## config.mk

```make
export PLATFORM = ihp-sg13g2
export DESIGN_NAME = hamming_secded_stream_decoder_flat
export DESIGN_NICKNAME = d
export VERILOG_FILES = /design/src/rtl/hamming_secded_stream_decoder_if.sv /design/src/rtl/hamming_secded_stream_decoder.sv /design/src/flat_wrapper.sv
export SDC_FILE = /design/constraint.sdc
export NUM_CORES = 1
export LEC_CHECK = 0
export BUFFER_PORTS_ARGS = -buffer_cell sg13g2_buf_2
export CORE_UTILIZATION = 49
export DETAILED_ROUTE_END_ITERATION = 6
export PLACE_DENSITY_LB_ADDON = 0.1
export SYNTH_ARGS = -nofsm -noshare
export SYNTH_HDL_FRONTEND = slang
export SYNTH_SLANG_ARGS = --single-unit
export TNS_END_PERCENT = 20
```

## constraint.sdc

```tcl
create_clock -name clk -period 1.43 [get_ports clk]
set_clock_uncertainty 0.1 [all_clocks]
set_input_delay 0.286 -clock clk [delete_from_list [all_inputs] [get_ports clk]]
set_output_delay 0.286 -clock clk [all_outputs]
set_load 0.03 [all_outputs]
```

## src/rtl/hamming_secded_stream_decoder_if.sv

```systemverilog
// Streaming port bundle for the SECDED decoder: codeword input, decoded output and error counters.
// The decoder side uses the slave modport; the producer/consumer side uses master.
interface hamming_secded_stream_decoder_if #(
    parameter int DATA_W = 4,
    parameter int CNT_W  = 16
);
    function automatic int calc_par_w(input int dw);
        int r;
        r = 1;
        while ((1 << r) < dw + r + 1) r = r + 1;
        return r;
    endfunction

    localparam int PAR_W = calc_par_w(DATA_W);
    localparam int CW_W  = DATA_W + PAR_W + 1;

    logic              in_valid;
    logic              in_ready;
    logic [CW_W-1:0]   in_cw;
    logic              correct_en;
    logic              out_valid;
    logic              out_ready;
    logic [DATA_W-1:0] out_data;
    logic [1:0]        out_err;
    logic [PAR_W-1:0]  out_syndrome;
    logic              cnt_clr;
    logic [CNT_W-1:0]  cnt_single;
    logic [CNT_W-1:0]  cnt_double;

    modport master (
        output in_valid, in_cw, correct_en, out_ready, cnt_clr,
        input  in_ready, out_valid, out_data, out_err, out_syndrome, cnt_single, cnt_double
    );

    modport slave (
        input  in_valid, in_cw, correct_en, out_ready, cnt_clr,
        output in_ready, out_valid, out_data, out_err, out_syndrome, cnt_single, cnt_double
    );
endinterface

```

## src/rtl/hamming_secded_stream_decoder.sv

```systemverilog
// Two-stage pipelined extended-Hamming (SECDED) decoder with valid/ready flow control
// and saturating single/double error counters.
module hamming_secded_stream_decoder #(
    parameter int DATA_W = 4,
    parameter int CNT_W  = 16
) (
    input  logic clk,
    input  logic rst,
    hamming_secded_stream_decoder_if.slave bus
);
    function automatic int calc_par_w(input int dw);
        int r;
        r = 1;
        while ((1 << r) < dw + r + 1) r = r + 1;
        return r;
    endfunction

    // Codeword position holding data bit j: the j-th non-power-of-two index from 3 upward.
    function automatic int data_pos(input int j);
        int pos;
        int n;
        pos = 2;
        n   = -1;
        while (n < j) begin
            pos = pos + 1;
            if ((pos & (pos - 1)) != 0) n = n + 1;
        end
        return pos;
    endfunction

    localparam int PAR_W = calc_par_w(DATA_W);
    localparam int CW_W  = DATA_W + PAR_W + 1;

    logic              s1_valid_q;
    logic [PAR_W-1:0]  s1_syn_q;
    logic              s1_par_q;
    logic [CW_W-1:0]   s1_cw_q;
    logic              s1_mode_q;
    logic              out_valid_q;
    logic [DATA_W-1:0] out_data_q;
    logic [1:0]        out_err_q;
    logic [PAR_W-1:0]  out_syn_q;
    logic [CNT_W-1:0]  cnt_single_q;
    logic [CNT_W-1:0]  cnt_double_q;

    logic [PAR_W-1:0]  syn_d;
    logic              par_d;
    logic [CW_W-1:0]   cw_fix;
    logic [DATA_W-1:0] data_d;
    logic [1:0]        err_d;
    logic              syn_oor;
    logic              adv2;
    logic              in_ready;
    logic              in_fire;
    logic              out_fire;

    assign adv2     = !out_valid_q || bus.out_ready;
    assign in_ready = !s1_valid_q || adv2;
    assign in_fire  = bus.in_valid && in_ready;
    assign out_fire = out_valid_q && bus.out_ready;

    always_comb begin
        syn_d = '0;
        for (int i = 1; i < CW_W; i++) begin
            if (bus.in_cw[i]) syn_d = syn_d ^ PAR_W'(i);
        end
        par_d = ^bus.in_cw;
    end

    // Syndromes pointing past the last codeword bit cannot be a single error.
    assign syn_oor = 32'(s1_syn_q) > 32'(CW_W - 1);

    always_comb begin
        cw_fix = s1_cw_q;
        err_d  = 2'b00;
        if (syn_oor) begin
            err_d = 2'b10;
        end else if (s1_par_q) begin
            err_d = 2'b01;
            if (s1_mode_q) cw_fix[s1_syn_q] = ~s1_cw_q[s1_syn_q];
        end else if (s1_syn_q != '0) begin
            err_d = 2'b10;
        end
    end

    generate
        for (genvar gi = 0; gi < DATA_W; gi++) begin : g_extract
            localparam int POS = data_pos(gi);
            assign data_d[gi] = cw_fix[POS];
        end
    endgenerate

    always_ff @(posedge clk or posedge rst) begin
        if (rst) begin
            s1_valid_q  <= 1'b0;
            s1_syn_q    <= '0;
            s1_par_q    <= 1'b0;
            s1_cw_q     <= '0;
            s1_mode_q   <= 1'b0;
            out_valid_q <= 1'b0;
            out_data_q  <= '0;
            out_err_q   <= 2'b00;
            out_syn_q   <= '0;
        end else begin
            if (in_ready) s1_valid_q <= bus.in_valid;
            if (in_fire) begin
                s1_syn_q  <= syn_d;
                s1_par_q  <= par_d;
                s1_cw_q   <= bus.in_cw;
                s1_mode_q <= bus.correct_en;
            end
            if (adv2) begin
                out_valid_q <= s1_valid_q;
                if (s1_valid_q) begin
                    out_data_q <= data_d;
                    out_err_q  <= err_d;
                    out_syn_q  <= s1_syn_q;
                end
            end
        end
    end

    // Clear takes priority over an increment in the same cycle.
    always_ff @(posedge clk or posedge rst) begin
        if (rst) begin
            cnt_single_q <= '0;
            cnt_double_q <= '0;
        end else if (bus.cnt_clr) begin
            cnt_single_q <= '0;
            cnt_double_q <= '0;
        end else if (out_fire) begin
            if (out_err_q == 2'b01 && cnt_single_q != '1) cnt_single_q <= cnt_single_q + 1'b1;
            if (out_err_q == 2'b10 && cnt_double_q != '1) cnt_double_q <= cnt_double_q + 1'b1;
        end
    end

    assign bus.in_ready     = in_ready;
    assign bus.out_valid    = out_valid_q;
    assign bus.out_data     = out_data_q;
    assign bus.out_err      = out_err_q;
    assign bus.out_syndrome = out_syn_q;
    assign bus.cnt_single   = cnt_single_q;
    assign bus.cnt_double   = cnt_double_q;
endmodule

```

## src/flat_wrapper.sv

```systemverilog
// flat-port wrapper written by rule: the top's interface ports become plain ports
module hamming_secded_stream_decoder_flat 
#(
    parameter int DATA_W = 4,
    parameter int CNT_W  = 16
)
  (clk, rst, bus_in_valid, bus_in_cw, bus_correct_en, bus_out_ready, bus_cnt_clr, bus_in_ready, bus_out_valid, bus_out_data, bus_out_err, bus_out_syndrome, bus_cnt_single, bus_cnt_double);
  hamming_secded_stream_decoder_if #(.DATA_W(DATA_W), .CNT_W(CNT_W)) bus_i ();
  input  logic clk;
  input  logic rst;
  input wire logic [$bits(bus_i.in_valid)-1:0] bus_in_valid;
  input wire logic [$bits(bus_i.in_cw)-1:0] bus_in_cw;
  input wire logic [$bits(bus_i.correct_en)-1:0] bus_correct_en;
  input wire logic [$bits(bus_i.out_ready)-1:0] bus_out_ready;
  input wire logic [$bits(bus_i.cnt_clr)-1:0] bus_cnt_clr;
  output wire logic [$bits(bus_i.in_ready)-1:0] bus_in_ready;
  output wire logic [$bits(bus_i.out_valid)-1:0] bus_out_valid;
  output wire logic [$bits(bus_i.out_data)-1:0] bus_out_data;
  output wire logic [$bits(bus_i.out_err)-1:0] bus_out_err;
  output wire logic [$bits(bus_i.out_syndrome)-1:0] bus_out_syndrome;
  output wire logic [$bits(bus_i.cnt_single)-1:0] bus_cnt_single;
  output wire logic [$bits(bus_i.cnt_double)-1:0] bus_cnt_double;
  assign bus_i.in_valid = bus_in_valid;
  assign bus_i.in_cw = bus_in_cw;
  assign bus_i.correct_en = bus_correct_en;
  assign bus_i.out_ready = bus_out_ready;
  assign bus_i.cnt_clr = bus_cnt_clr;
  assign bus_in_ready = bus_i.in_ready;
  assign bus_out_valid = bus_i.out_valid;
  assign bus_out_data = bus_i.out_data;
  assign bus_out_err = bus_i.out_err;
  assign bus_out_syndrome = bus_i.out_syndrome;
  assign bus_cnt_single = bus_i.cnt_single;
  assign bus_cnt_double = bus_i.cnt_double;
  hamming_secded_stream_decoder #(.DATA_W(DATA_W), .CNT_W(CNT_W)) u_core (.clk(clk), .rst(rst), .bus(bus_i));
endmodule
```

==> flow_results.org, run 1 <==
** Critical path
- On the worst path, the slowest cell contributes a delay of around 0.22 ns.
- Cell-by-cell listing of the critical path :: nand4_1, nor3_2, and3_2, and3_1, mux2_1
- Data arrival time of the critical path :: approximately 1.4 ns
- In this run the number of cells on the critical path is 5.
- The kind of cell with the highest combined delay along the critical path is simple AND/OR/NAND/NOR gates.
- The worst register-to-register path ends at u_core.bus.cnt_single[12]$_DFFE_PP0P_.
- The worst setup path is launched from a register.
- Peak fanout along the critical path :: 6
- The critical path ends at u_core.bus.cnt_single[12]$_DFFE_PP0P_.
- For this design, the slowest cell found on the critical path is sg13g2_dfrbpq_1.
- The worst setup path is of the register to register kind.
- Worst r2r src :: u_core.bus.cnt_single[2]$_DFFE_PP0P_
- Buffers & Inverters on Critical Path :: 0
- Worst EP required :: 1.45 ns
- Setup slack on the worst reg-to-reg path comes out at 0.09 ns.
- Worst Reg2Reg Path Length in Cells :: 5
- The critical path starts at u_core.bus.cnt_single[2]$_DFFE_PP0P_.
- CP Capture Type :: register

** Placement
- The wire-length estimate of the detail-placed layout is 6.887 mm.
- Post-place setup slack :: 0.04580 ns
- Final weighted congestion in routability-driven placement :: 0.4924
- Number of port buffers :: 56

** Clocking
- After clock tree synthesis, the clock-pin slew on the worst setup and hold paths is 0.05 ns.
- Clock tree buffer depth :: 2
- Total of cells resized after clock tree synthesis :: 0
- Counting the buffers created by CTS gives 9.
- Hold buffers post-CTS :: 0
- For the worst-skew pair, the clock arrives at the later sink with an insertion delay of ~0.23 ns.
- After clock tree synthesis, the setup repair step added 0 buffers.
- Count of H-tree levels built during CTS :: 3
- Clock Tree Root :: sg13g2_buf_4
- TritonCTS built the clock tree.
- TritonCTS Sinks :: 52

** STA
- After layout, the worst path uses between 90% and 100% of the clock period.
- Number of endpoints failing setup at the final stage :: 0
- The count of final max-slew check failures is 0.
- At the pin with the least slew margin, the transition time is 0.3136 ns.
- FMAX :: 747.5 MHz
- Headroom to the max-slew limit :: 87.49%
- The max-fanout violation count came to 0.
- Setup repair after global routing could not meet its margin everywhere.
- The routed design could run at a clock period as short as 1.338 ns.
- Once routing completed, OpenROAD measured the worst setup slack at 0.09213 ns.
- Final Hold Slack :: about 0.12 ns
- The number of failing hold endpoints at the final stage was 0.

** GRT
- Antenna violations before repair :: 0
- Number of global-route vias before repair :: 2,242
- Maximum number of pins on one net before global-route repair :: 9
- For this run the aggregate overflow at the end of global routing stands at 0.
- Wire length of the first global-routing pass :: 14.04 mm
- In the global route stage, overall resource usage came out at 6.982%.

** Floorplanning
- Horizontal die dimension :: 133.5 um
- Initial core utilization :: 51.35%
- From bottom edge to top edge, the die measures roughly 130 um.
- Floorplan Core Area :: 0.009253 mm2
- Number of top-level pins :: 57
- Core Rows :: 25
- Total Die Area :: 0.01782 mm2
- Tap cell count :: 0

** Routing
- Total number of vias :: 2,133
- Number of vias per cell after detailed routing :: 5.925
- Routed length per placed instance :: 24.16 um
- In the final routing, the length of wire on Metal2 measures 4.672 mm.
- Metal3 layer wire length in the routed design :: 3.903 mm
- Wire segments on Metal4 add up to around 120 um in the final route.
- Once detail routing completed, the nets flagged for antenna violations numbered 0.
- For this run, design rule violations remaining after detail routing come to 0.
- For this block, the initial DRC count from the detailed router was about 110.
- The first detailed-routing pass ran for 4 iterations.
- For this block, the routed nets add up to 8.698 mm of wire.

** Yosys
- The synthesized design spends more area on one cell type than any other, namely sg13g2_dfrbpq_1.
- Summing the sequential cell areas from Yosys gives between 50 and 60% of the chip area.
- After technology mapping, the gate count stands at 270.
- Avg Inst Size Synth :: 17.60 um2
- Synth cell types :: 28
- Post-synthesis net count :: 284
- After synthesis, the cell types taking the most area are sg13g2_dfrbpq_1 (54%), sg13g2_xnor2_1 (5.5%), sg13g2_nor2_1 (4.1%), sg13g2_mux2_1 (3.8%), sg13g2_a21oi_1 (3.6%).
- Area share of the largest cell type after synthesis :: 53.61%
- Count of state elements after synthesis :: 52
- In this run the cell area of the synthesized design comes to 0.004752 mm2.
- For this run, the number of Yosys warnings is 1.

** Run status
- Status :: completed

** Layout
- The final layout contains 372 nets.
- Area of all sequential standard cells :: 0.002547 mm2
- In the final layout, the multi-input gates occupy 0.002094 mm2.
- Area growth, synth to finish :: 17.79%
- In the final layout, the share of cells above drive strength 1 is a little over a fifth.
- Number of antenna diodes :: 0
- # fillers :: between 500 and 600

** Worst hold path
- The min-delay analysis places its worst path in the category input pin to register.

** Power and ir drop
- Summed over all cells, the static leakage comes to 0.2526 uW.
- Peak supply drop :: 4406 uV
- Total power divided by cell area :: 564.5 mW/mm2

** Run
- Across the run, the number of max-cap violations was 0.
logic make-up after synthesis:
group	after synthesis	synth area share, %
AO/OA/AOI/OAI	36	7.064
XOR/XNOR	26	7.942
buffers and inverters	19	2.482
flip-flops	52	53.61
multiplexers	11	4.238
AND/OR/NAND/NOR	126	24.67
cell usage after synthesis, drive strengths merged:
cell type  count
dfrbpq        52
nor2          27
nand2         20
nor3          20
a21oi         19
xnor2         18
o21ai         15
inv           12
mux2          11
nand3         11
nand4         11
xor2           8
buf            7
nor2b          7
and3           6
and4           6
and2           5
nand2b         5
nor4           5
a21o           1
a221oi         1
nand3b         1
or3            1
or4            1
cells in the final DEF, fill, tap and decap left out, types with 3 or more instances in the layout:
master           instances
sg13g2_buf_4             9
sg13g2_inv_1            15
sg13g2_and2_1            5
sg13g2_nor4_1            5
sg13g2_nor3_2            3
sg13g2_buf_2            61
sg13g2_and3_1            5
sg13g2_xnor2_1          18
sg13g2_buf_1            22
sg13g2_nand3_1          11
sg13g2_xor2_1            8
sg13g2_dfrbpq_1         52
sg13g2_mux2_1           10
sg13g2_o21ai_1          15
sg13g2_nand4_1          11
sg13g2_and4_1            6
sg13g2_nor2_1           27
sg13g2_nand2b_1          5
sg13g2_nand2_1          19
sg13g2_a21oi_1          19
sg13g2_nor3_1           17
sg13g2_nor2b_1           7
where the power goes:
part / switching (uW) / internal [uW]
sequential: 71.3 / 2120
combinational: 244 / 170
clock: 309 / 241
total: 625 / 2540
state kept, by name (all words and copies together) (netlist names), 2 cells and up:
register,flops
u_core.bus.out_syndrome,3
u_core.bus.out_data,4
u_core.s1_cw_q,4
u_core.bus.cnt_double,16
u_core.bus.cnt_single,16
u_core.bus.out_err,2
u_core.s1_syn_q,3
routing by layer:
| metal | track usage (%) | part of all wire [%] | vias to the layer above |
|---|---|---|---|
| Metal3 | 11.09 | 45 | 24 |
| Metal2 | 17.61 | 54 | 942 |
| Metal5 | 0 | 0 | - |
| Metal1 | - | - | 1167 |
| Metal4 | 0 | 1.4 | 0 |
worst reg2reg max path, stage by stage (launching register included):
cell and delay [ns]:
sg13g2_dfrbpq_1 0.22, sg13g2_nand4_1 0.21, sg13g2_nor3_2 0.17, sg13g2_and3_2 0.21
sg13g2_and3_1 0.15, sg13g2_mux2_1 0.16
worst min-delay path by stage:
stage,startpoint,end,slack [ns],cells past startpoint
2_1_floorplan,u_core.s1_valid_q$_DFFE_PP0P_,u_core.bus.out_valid$_DFFE_PP0P_,0.17,1
3_3_place_gp,u_core.bus.out_data[3]$_DFFE_PP0P_,u_core.bus.out_data[3]$_DFFE_PP0P_,0.17,2
3_5_place_dp,u_core.bus.out_data[0]$_DFFE_PP0P_,u_core.bus.out_data[0]$_DFFE_PP0P_,0.18,2
4_1_cts,bus_in_valid,u_core.s1_valid_q$_DFFE_PP0P_,0.11,2
5_1_grt,bus_in_valid,u_core.s1_valid_q$_DFFE_PP0P_,0.1,2
6_report,bus_in_valid,u_core.s1_valid_q$_DFFE_PP0P_,0.12,2
area by class of cell:
type,instances,area share [%]
repair buffers,84,13.16
clock buffers,9,2.334
clock inverters,4,0.3890
flip-flops and latches,52,45.51
inverters,12,1.199
multi-input cells,199,37.41
per-stage QoR:
stage               power (uW)  setup TNS [ns]  instances  utilization (%)  area (um2)
floorplan                 2480               0        270                -        4754
global placement          2643               0        347            58.75        5436
detailed placement        2647               0        347            58.75        5436
CTS                       3190               0        360            60.39        5588
global route              3288       -0.008382        360            60.49        5597
finish                    3160               0        360            60.49        5597
Power figures use the tool's default switching activity.
==> run 2: changes to the inputs <==
- CORE_MARGIN: default -> 25
==> run 2 against run 1 <==
Compared with the run above: utilization up 0.33 points; critical path depth up 1; sequential share of layout area down 0.25 points; cell count up 0.83%.
==> flow_results.org, run 2 (synthesized netlist as in run 1, its figures left out) <==
** Layout
- Leading cell type in the layout, fill and taps excluded :: sg13g2_buf_2
- The library cells used most frequently in the layout, excluding fill and tap cells, are sg13g2_buf_2 (60), sg13g2_dfrbpq_1 (52), sg13g2_nor2_1 (27).
- # fillers :: 491 (-3.2%)
- The share of final-layout standard cells stronger than drive strength 1 was 21.21% (-0.45 points).
- Final Non-Filler Cells :: 363 (+0.83%)
- Area growth, synth to finish :: 18.44%
- Final Util :: 60.82% (+0.33 points)
- Multi-input gate area in the final layout :: 0.002097 mm2 (+0.17%)
- The cell area after layout came to 0.005628 mm2 (+0.55%).
- The antenna cell count came to 0 (unchanged).
- Final nets :: 375 (+0.81%)
- The area occupied by registers came to 0.002547 mm2 (unchanged).

** Power and ir drop
- Net switching share of the total power :: 20.07% (+0.30 points)
- Peak supply drop :: 3808 uV (-14%)
- Net Sw Power :: 636.5 uW (+1.9%)
- The sequential share of power is 69.3% (-0.2 points).
- The part of the total power dissipated in combinational logic was 13.2% (about the same).
- LEAKAGE :: 0.2538 uW (+0.46%)
- P_int :: 2535 uW (about the same)
- The power density normalized to cell area came to 563.6 mW/mm2 (-0.17%).
- The clock power share was 17.5% (about the same).

** Floorplanning
- Initial core utilization :: 51.35% (unchanged)
- The die boundary width was 148.5 um (+11%).
- Floorplan Core Area :: 0.009253 mm2 (unchanged)
- Number of top-level pins :: 57 (unchanged)
- Total Die Area :: 0.02204 mm2 (+24%)
- The vertical die dimension came to 148.5 um (+11%).
- The count of inserted tapcells is 0 (unchanged).
- Core Rows :: 25 (unchanged)

** Critical path
- Highest cell delay on the worst timing path :: 0.23 ns (about the same)
- STA classifies the critical path startpoint as a register.
- By startpoint and endpoint, the worst setup path is classified as register to register.
- The maximum net fanout on the critical path was 6 (unchanged).
- The kind of cell with the highest combined delay along the critical path is simple AND/OR/NAND/NOR gates.
- Library cell appearing most often on the critical path :: sg13g2_and3_1
- CP Capture Type :: register
- Worst-case register-to-register setup slack :: 0.07 ns (-0.03 ns)
- The arrival time of data at the critical path endpoint came to 1.39 ns (+0.04 ns).
- For this design, the slowest cell found on the critical path is sg13g2_and3_1.
- Cell-by-cell listing of the critical path :: nand4_1, buf_2, nor3_2, and3_1, and3_1, mux2_1
- Worst EP required :: 1.45 ns (about the same)
- The number of buffer and inverter stages on the critical path was 1 (+1).

** Worst hold path
- The tightest min-delay check is of the input pin to register type.

** GRT
- The largest net degree at the start of global routing came to 9 (unchanged).
- The global route total overflow came to 0 (unchanged).
- Overall global routing resource usage :: 5.928% (-1.1 points)
- The number of antenna violations at the first check in global routing came to 0 (unchanged).
- Wire length of the first global-routing pass :: 14.59 mm (+3.9%)
- The number of global-route vias before repair is 2,263 (+0.94%).

** Placement
- The post-DP HPWL was 7.395 mm (+7.4%).
- The number of port buffers was 56 (unchanged).
- The final weighted congestion in routability-driven placement was 0.5133 (+4.2%).
- The number of cells after detailed placement is 349 (+0.58%).
- Cell Area, Placed :: 0.005456 mm2 (+0.37%)

** STA
- The number of failing hold endpoints at the final stage came to 0 (unchanged).
- The final number of setup-violating endpoints was 0 (unchanged).
- Final Hold Slack :: 0.1099 ns (-0.009259 ns)
- The max-fanout violation count is 0 (unchanged).
- Final max-slew violation count :: 0 (unchanged)
- The summed negative setup slack over all endpoints is 0 ns (unchanged).
- Period minus WS final :: 1.364 ns (+0.02659 ns)
- Actual slew at the worst max-slew pin :: 0.2684 ns (-0.04519 ns)
- Headroom to the max-slew limit :: 89.30% (+1.8 points)
- The fmax came to 732.9 MHz (-1.9%).
- The final critical-path share of the clock period was 95.42% (+1.9 points).

** Routing
- Number of DRC violations after detailed-routing iteration 0 :: 147 (+37%)
- The ratio of routed vias to standard cells came to 5.981 (+0.94%).
- The via count of the routed design was 2,171 (+1.8%).
- The DRC violations left was 0 (unchanged).
- The final wirelength was 9.214 mm (+5.9%).
- Antenna Violating Nets Remaining :: 0 (unchanged)
- Routed length per placed instance :: 25.38 um (+5.1%)
- DRT Pass-1 Iters :: 4 (unchanged)

** Clocking
- Total CTS buffers :: 9 (unchanged)
- Hold buffers post-CTS :: 0 (unchanged)
- The cell sitting at the root of the clock tree is a sg13g2_buf_4.
- TritonCTS Sinks :: 52 (unchanged)
- The maximum buffer depth of the clock tree is 2 (unchanged).
- Clk pin slew, worst setup/hold paths :: 0.05 ns (about the same)
- The level count of the clock H-tree is 3 (unchanged).
- CTS tree :: done
- Insertion delay of the later-clocked pin in the worst-skew pair :: 0.24 ns (about the same)

** Run status
- The run finished with clean final reports.

** Run
- Number of max-capacitance violations reported :: 0 (unchanged)
-- run 2: changes by cell type in the layout (fill, tap and decap cells not counted), sizes merged --
cell | previous run | this run
buf | 93 | 96
-- run 2: final cells by class --
class	count	share of cell area, %
sequential	52	45.26
multi-input combinational	199	37.27
timing repair buffer	87	13.57
clock buffer	9	2.321
inverter	12	1.193
clock inverter	4	0.3868
-- run 2: worst paths after layout --
path	from	end	cells after the start
max reg2reg	u_core.bus.cnt_single[3]$_DFFE_PP0P_	u_core.bus.cnt_single[12]$_DFFE_PP0P_	6
max in group asynchronous	rst	u_core.s1_syn_q[2]$_DFFE_PP0P_	4
min	bus_in_valid	u_core.s1_valid_q$_DFFE_PP0P_	2
max	u_core.bus.cnt_single[3]$_DFFE_PP0P_	u_core.bus.cnt_single[12]$_DFFE_PP0P_	6
min reg2reg	u_core.bus.out_data[2]$_DFFE_PP0P_	u_core.bus.out_data[2]$_DFFE_PP0P_	2
min in group asynchronous	rst	u_core.bus.cnt_single[13]$_DFFE_PP0P_	2
-- run 2: metal layers --
metal | vias up | wire length [um] | part of all wire [%] | global-route usage [%]
Metal1 | 1171 | - | - | -
Metal2 | 974 | 5050 | 55 | 15.28
Metal5 | - | 0 | 0 | 0
Metal3 | 26 | 4060 | 44 | 9.136
Metal4 | 0 | 104 | 1.1 | 0
-- run 2: timing repair --
| item | CTS | global route |
|---|---|---|
| setup endpoints to repair | 0 | 5 |
| gates resized for setup | 0 | 1 |
| setup buffers | 0 | 1 |
-- run 2: power by group through the flow --
stage	clock network (uW)	logic, uW	registers [uW]
floorplan	0	191	2290
global placement	0	424	2220
detailed placement	0	427	2230
CTS	566	429	2200
global route	622	464	2210
finish	556	418	2200
-- run 2: through the flow --
step                setup slack, ns  power [uW]
detailed placement          0.04605        2655
CTS                         0.03876        3194
global route              -0.008908        3295
finish                      0.06555        3172
global placement            0.07629        2648
floorplan                   0.02189        2480
==> run 3: changes to the inputs <==
- CORE_UTILIZATION: 49 -> 50
- clock period: 1.43 -> 1.4 ns (I/O delays scaled with it)
==> run 3 against run 2 <==
Compared with the run above: via count down 1.8%; combinational power rose by 3%; wire length decreased by 3.1%; total power rose by 1.9%; utilization is 0.60 points higher; global-route usage fell by 0.11 points; clock power grew 0.7%; critical endpoint unchanged.
==> flow_results.org, run 3 (synthesized netlist as in run 1, its figures left out) <==
** Clocking
- Clock tree synthesis selected as its root buffer the cell sg13g2_buf_4.
- The number of clock sinks is 52 (unchanged).
- Clock tree buffer depth :: 2 (unchanged)
- The level count of the clock H-tree was 3 (unchanged).
- TritonCTS built the clock tree.
- Clk pin slew, worst setup/hold paths :: 0.05 ns (about the same)
- The total of hold buffers inserted after clock tree synthesis came to 0 (unchanged).
- Insertion delay of the later-clocked pin in the worst-skew pair :: 0.23 ns (about the same)
- The CTS buffer count came to 9 (unchanged).

** Critical path
- The largest stage delay on the critical path came to 0.22 ns (about the same).
- Buffers & Inverters on Critical Path :: 1 (unchanged)
- The worst setup path is captured at a register.
- The slowest stage of the critical path is the sg13g2_and3_1 cell.
- The startpoint identified for the worst register-to-register timing path is u_core.bus.cnt_single[0]$_DFFE_PP0P_.
- STA classifies the critical path startpoint as a register.
- The data required time at the worst endpoint was 1.42 ns (-0.03 ns).
- Timing startpoint of the critical path :: u_core.bus.cnt_single[0]$_DFFE_PP0P_
- Among cell families on the critical path, the largest total delay comes from simple AND/OR/NAND/NOR gates.
- The signal on the critical path passes through nand4_1, buf_4, nor3_2, and3_1, and3_1, mux2_1.
- The maximum net fanout on the critical path is 6 (unchanged).
- Counting stages on the worst path, the most repeated cell is sg13g2_and3_1.
- The setup path with the least slack is of type register to register.
- The arrival time of data at the critical path endpoint is 1.34 ns (-0.05 ns).

** Floorplanning
- The initial core utilization is 51.86% (+0.51 points).
- Horizontal die dimension :: 147.5 um (-0.67%)
- The number of rows in the core area came to 25 (unchanged).
- The full die area came to 0.02175 mm2 (-1.3%).
- Number of top-level pins :: 57 (unchanged)
- DIE HEIGHT :: 147.5 um (-0.67%)
- The placeable core region came to 0.009163 mm2 (-0.98%).
- The count of inserted tapcells is 0 (unchanged).

** Routing
- The ratio of routed vias to standard cells came to 5.871 (-1.8%).
- Antenna Violating Nets Remaining :: 0 (unchanged)
- The final wirelength came to 8.930 mm (-3.1%).
- The routed length per instance was 24.60 um (-3.1%).
- Number of DRC violations after detailed-routing iteration 0 :: 86 (-41%)
- Drt drc :: 0 (unchanged)
- DRT Pass-1 Iters :: 4 (unchanged)
- The via count of the routed design came to 2,131 (-1.8%).

** Power and ir drop
- The clock power share was 17.3% (-0.2 points).
- The switching power came to 642.2 uW (+0.90%).
- The post-layout total power is 3232 uW (+1.9%).
- The power density normalized to cell area came to 574.3 mW/mm2 (+1.9%).
- The part of the total power dissipated in combinational logic is 13.3% (about the same).
- Net switching share of the total power :: 19.87% (-0.19 points)
- The sequential share of power was 69.4% (about the same).
- LEAKAGE :: 0.2488 uW (-2.0%)
- Peak supply drop :: 5432 uV (+43%)
- The internal power summed over all cells is 2590 uW (+2.1%).

** GRT
- Antenna violations before repair :: 0 (unchanged)
- The number of global-route vias before repair was 2,272 (+0.40%).
- The global route total overflow came to 0 (unchanged).
- Overall global routing resource usage :: 5.814% (-0.11 points)
- The wire length of the first global-routing pass was 14.34 mm (-1.7%).
- The largest net degree at the start of global routing came to 9 (unchanged).

** Layout
- The layout filler cell count was 482 (-1.8%).
- The final standard cell count with taps included and fillers excluded came to 363 (unchanged).
- Final nets :: 375 (unchanged)
- The share of final-layout standard cells stronger than drive strength 1 was 21.76% (+0.55 points).
- Leading cell type in the layout, fill and taps excluded :: sg13g2_buf_2
- Number of antenna diodes :: 0 (unchanged)
- Most frequent cells in the layout :: sg13g2_buf_2 (62), sg13g2_dfrbpq_1 (52), sg13g2_nor2_1 (27)
- The layout-stage area growth over the synthesis result is 18.44% (unchanged).

** Run
- Number of max-capacitance violations reported :: 0 (unchanged)

** STA
- Setup repair after global routing left no endpoint under its margin.
- The final critical-path share of the clock period came to 94.39% (-1.0 points).
- Actual slew at the worst max-slew pin :: 0.2790 ns (+0.01058 ns)
- Headroom to the max-slew limit :: 88.87% (-0.42 points)
- Final sum of negative setup slack :: 0 ns (unchanged)
- The number of failing hold endpoints at the final stage is 0 (unchanged).
- Number of endpoints failing setup at the final stage :: 0 (unchanged)
- Period minus WS final :: 1.321 ns (-0.04303 ns)
- Final max-slew violation count :: 0 (unchanged)
- The slack of the critical path came to 0.07858 ns (+0.01303 ns).
- Number of max-fanout violations in the final report :: 0 (unchanged)
- The fmax is 756.8 MHz (+3.3%).
- Final Hold Slack :: 0.1144 ns (+0.004513 ns)

** Placement
- The setup slack after placement is 0.03755 ns (-0.008503 ns).
- Number of port buffers :: 56 (unchanged)
- Final weighted congestion in routability-driven placement :: 0.4959 (-3.4%)
- Instance count after placement with tap cells included :: 349 (unchanged)
- The post-DP HPWL was 7.159 mm (-3.2%).

** Run status
- The flow ran to the end, and the final reports show no timing, DRC or antenna violations.

** Worst hold path
- The worst hold path belongs to the class input pin to register.
- Startpoint of the lowest-slack hold path :: bus_in_valid
[run 3: cell count changes in the layout (fill, tap and decap cells not counted)]
cell / change
sg13g2_buf_2: +2
sg13g2_buf_1: -2
sg13g2_nor4_1: +1
sg13g2_nor4_2: -1
sg13g2_nor3_1: -1
sg13g2_nor3_2: +1
[run 3: per-stage QoR]
step | util [%] | instance area [um2]
5_1_grt | 61.43 | 5628
3_5_place_dp | 59.52 | 5454
2_1_floorplan | - | 4754
3_3_place_gp | 59.52 | 5454
4_1_cts | 61.19 | 5607
6_report | 61.43 | 5628
[run 3: per-layer routing]
layer   GRT usage (%)  wire [um]  vias up
Metal4              0         84        2
Metal1              -          -     1170
Metal2          14.35       4782      943
Metal3          9.448       4042       16
Metal5              0         21        -
[run 3: path summary, 6_finish.rpt]
path / slack [ns] / endpoint / cells after the start
worst min register to register: 0.19 / u_core.bus.out_data[3]$_DFFE_PP0P_ / 2
worst min-delay path: 0.11 / u_core.s1_valid_q$_DFFE_PP0P_ / 2
min in group asynchronous: 0.20 / u_core.bus.cnt_single[5]$_DFFE_PP0P_ / 2
worst max register to register: 0.08 / u_core.bus.cnt_single[12]$_DFFE_PP0P_ / 6
worst max-delay path: 0.08 / u_core.bus.cnt_single[12]$_DFFE_PP0P_ / 6
max in group asynchronous: 0.62 / u_core.bus.cnt_double[12]$_DFFE_PP0P_ / 4
[run 3: area by class of cell]
| cell class | count | area, um2 | share of cell area, % |
|---|---|---|---|
| repair buffers | 87 | 767.5 | 13.64 |
| multi-input cells | 199 | 2094 | 37.20 |
| clock inverters | 4 | 21.77 | 0.3868 |
| flip-flops and latches | 52 | 2547 | 45.26 |
| clock buffers | 9 | 130.6 | 2.321 |
| inverters | 12 | 67.13 | 1.193 |
[run 3: worst reg2reg max path, stage delays in order, from the launching register on]
cell	delay (ns)
sg13g2_dfrbpq_1	0.20
sg13g2_nand4_1	0.12
sg13g2_buf_4	0.11
sg13g2_nor3_2	0.13
sg13g2_and3_1	0.22
sg13g2_and3_1	0.17
sg13g2_mux2_1	0.16
[run 3: power by group through the flow]
stage	logic [uW]	registers [uW]	clock network, uW
global route	473	2250	632
detailed placement	436	2270	0
CTS	438	2240	576
global placement	427	2270	0
finish	429	2240	560
floorplan	196	2340	0
[run 3: timing repair]
| item | 4_1_cts | 5_1_grt |
|---|---|---|
| gates resized for setup | 0 | 1 |
| hold endpoints to repair | 0 | 0 |
| setup buffers | 0 | 1 |
| setup endpoints to repair | 0 | 9 |
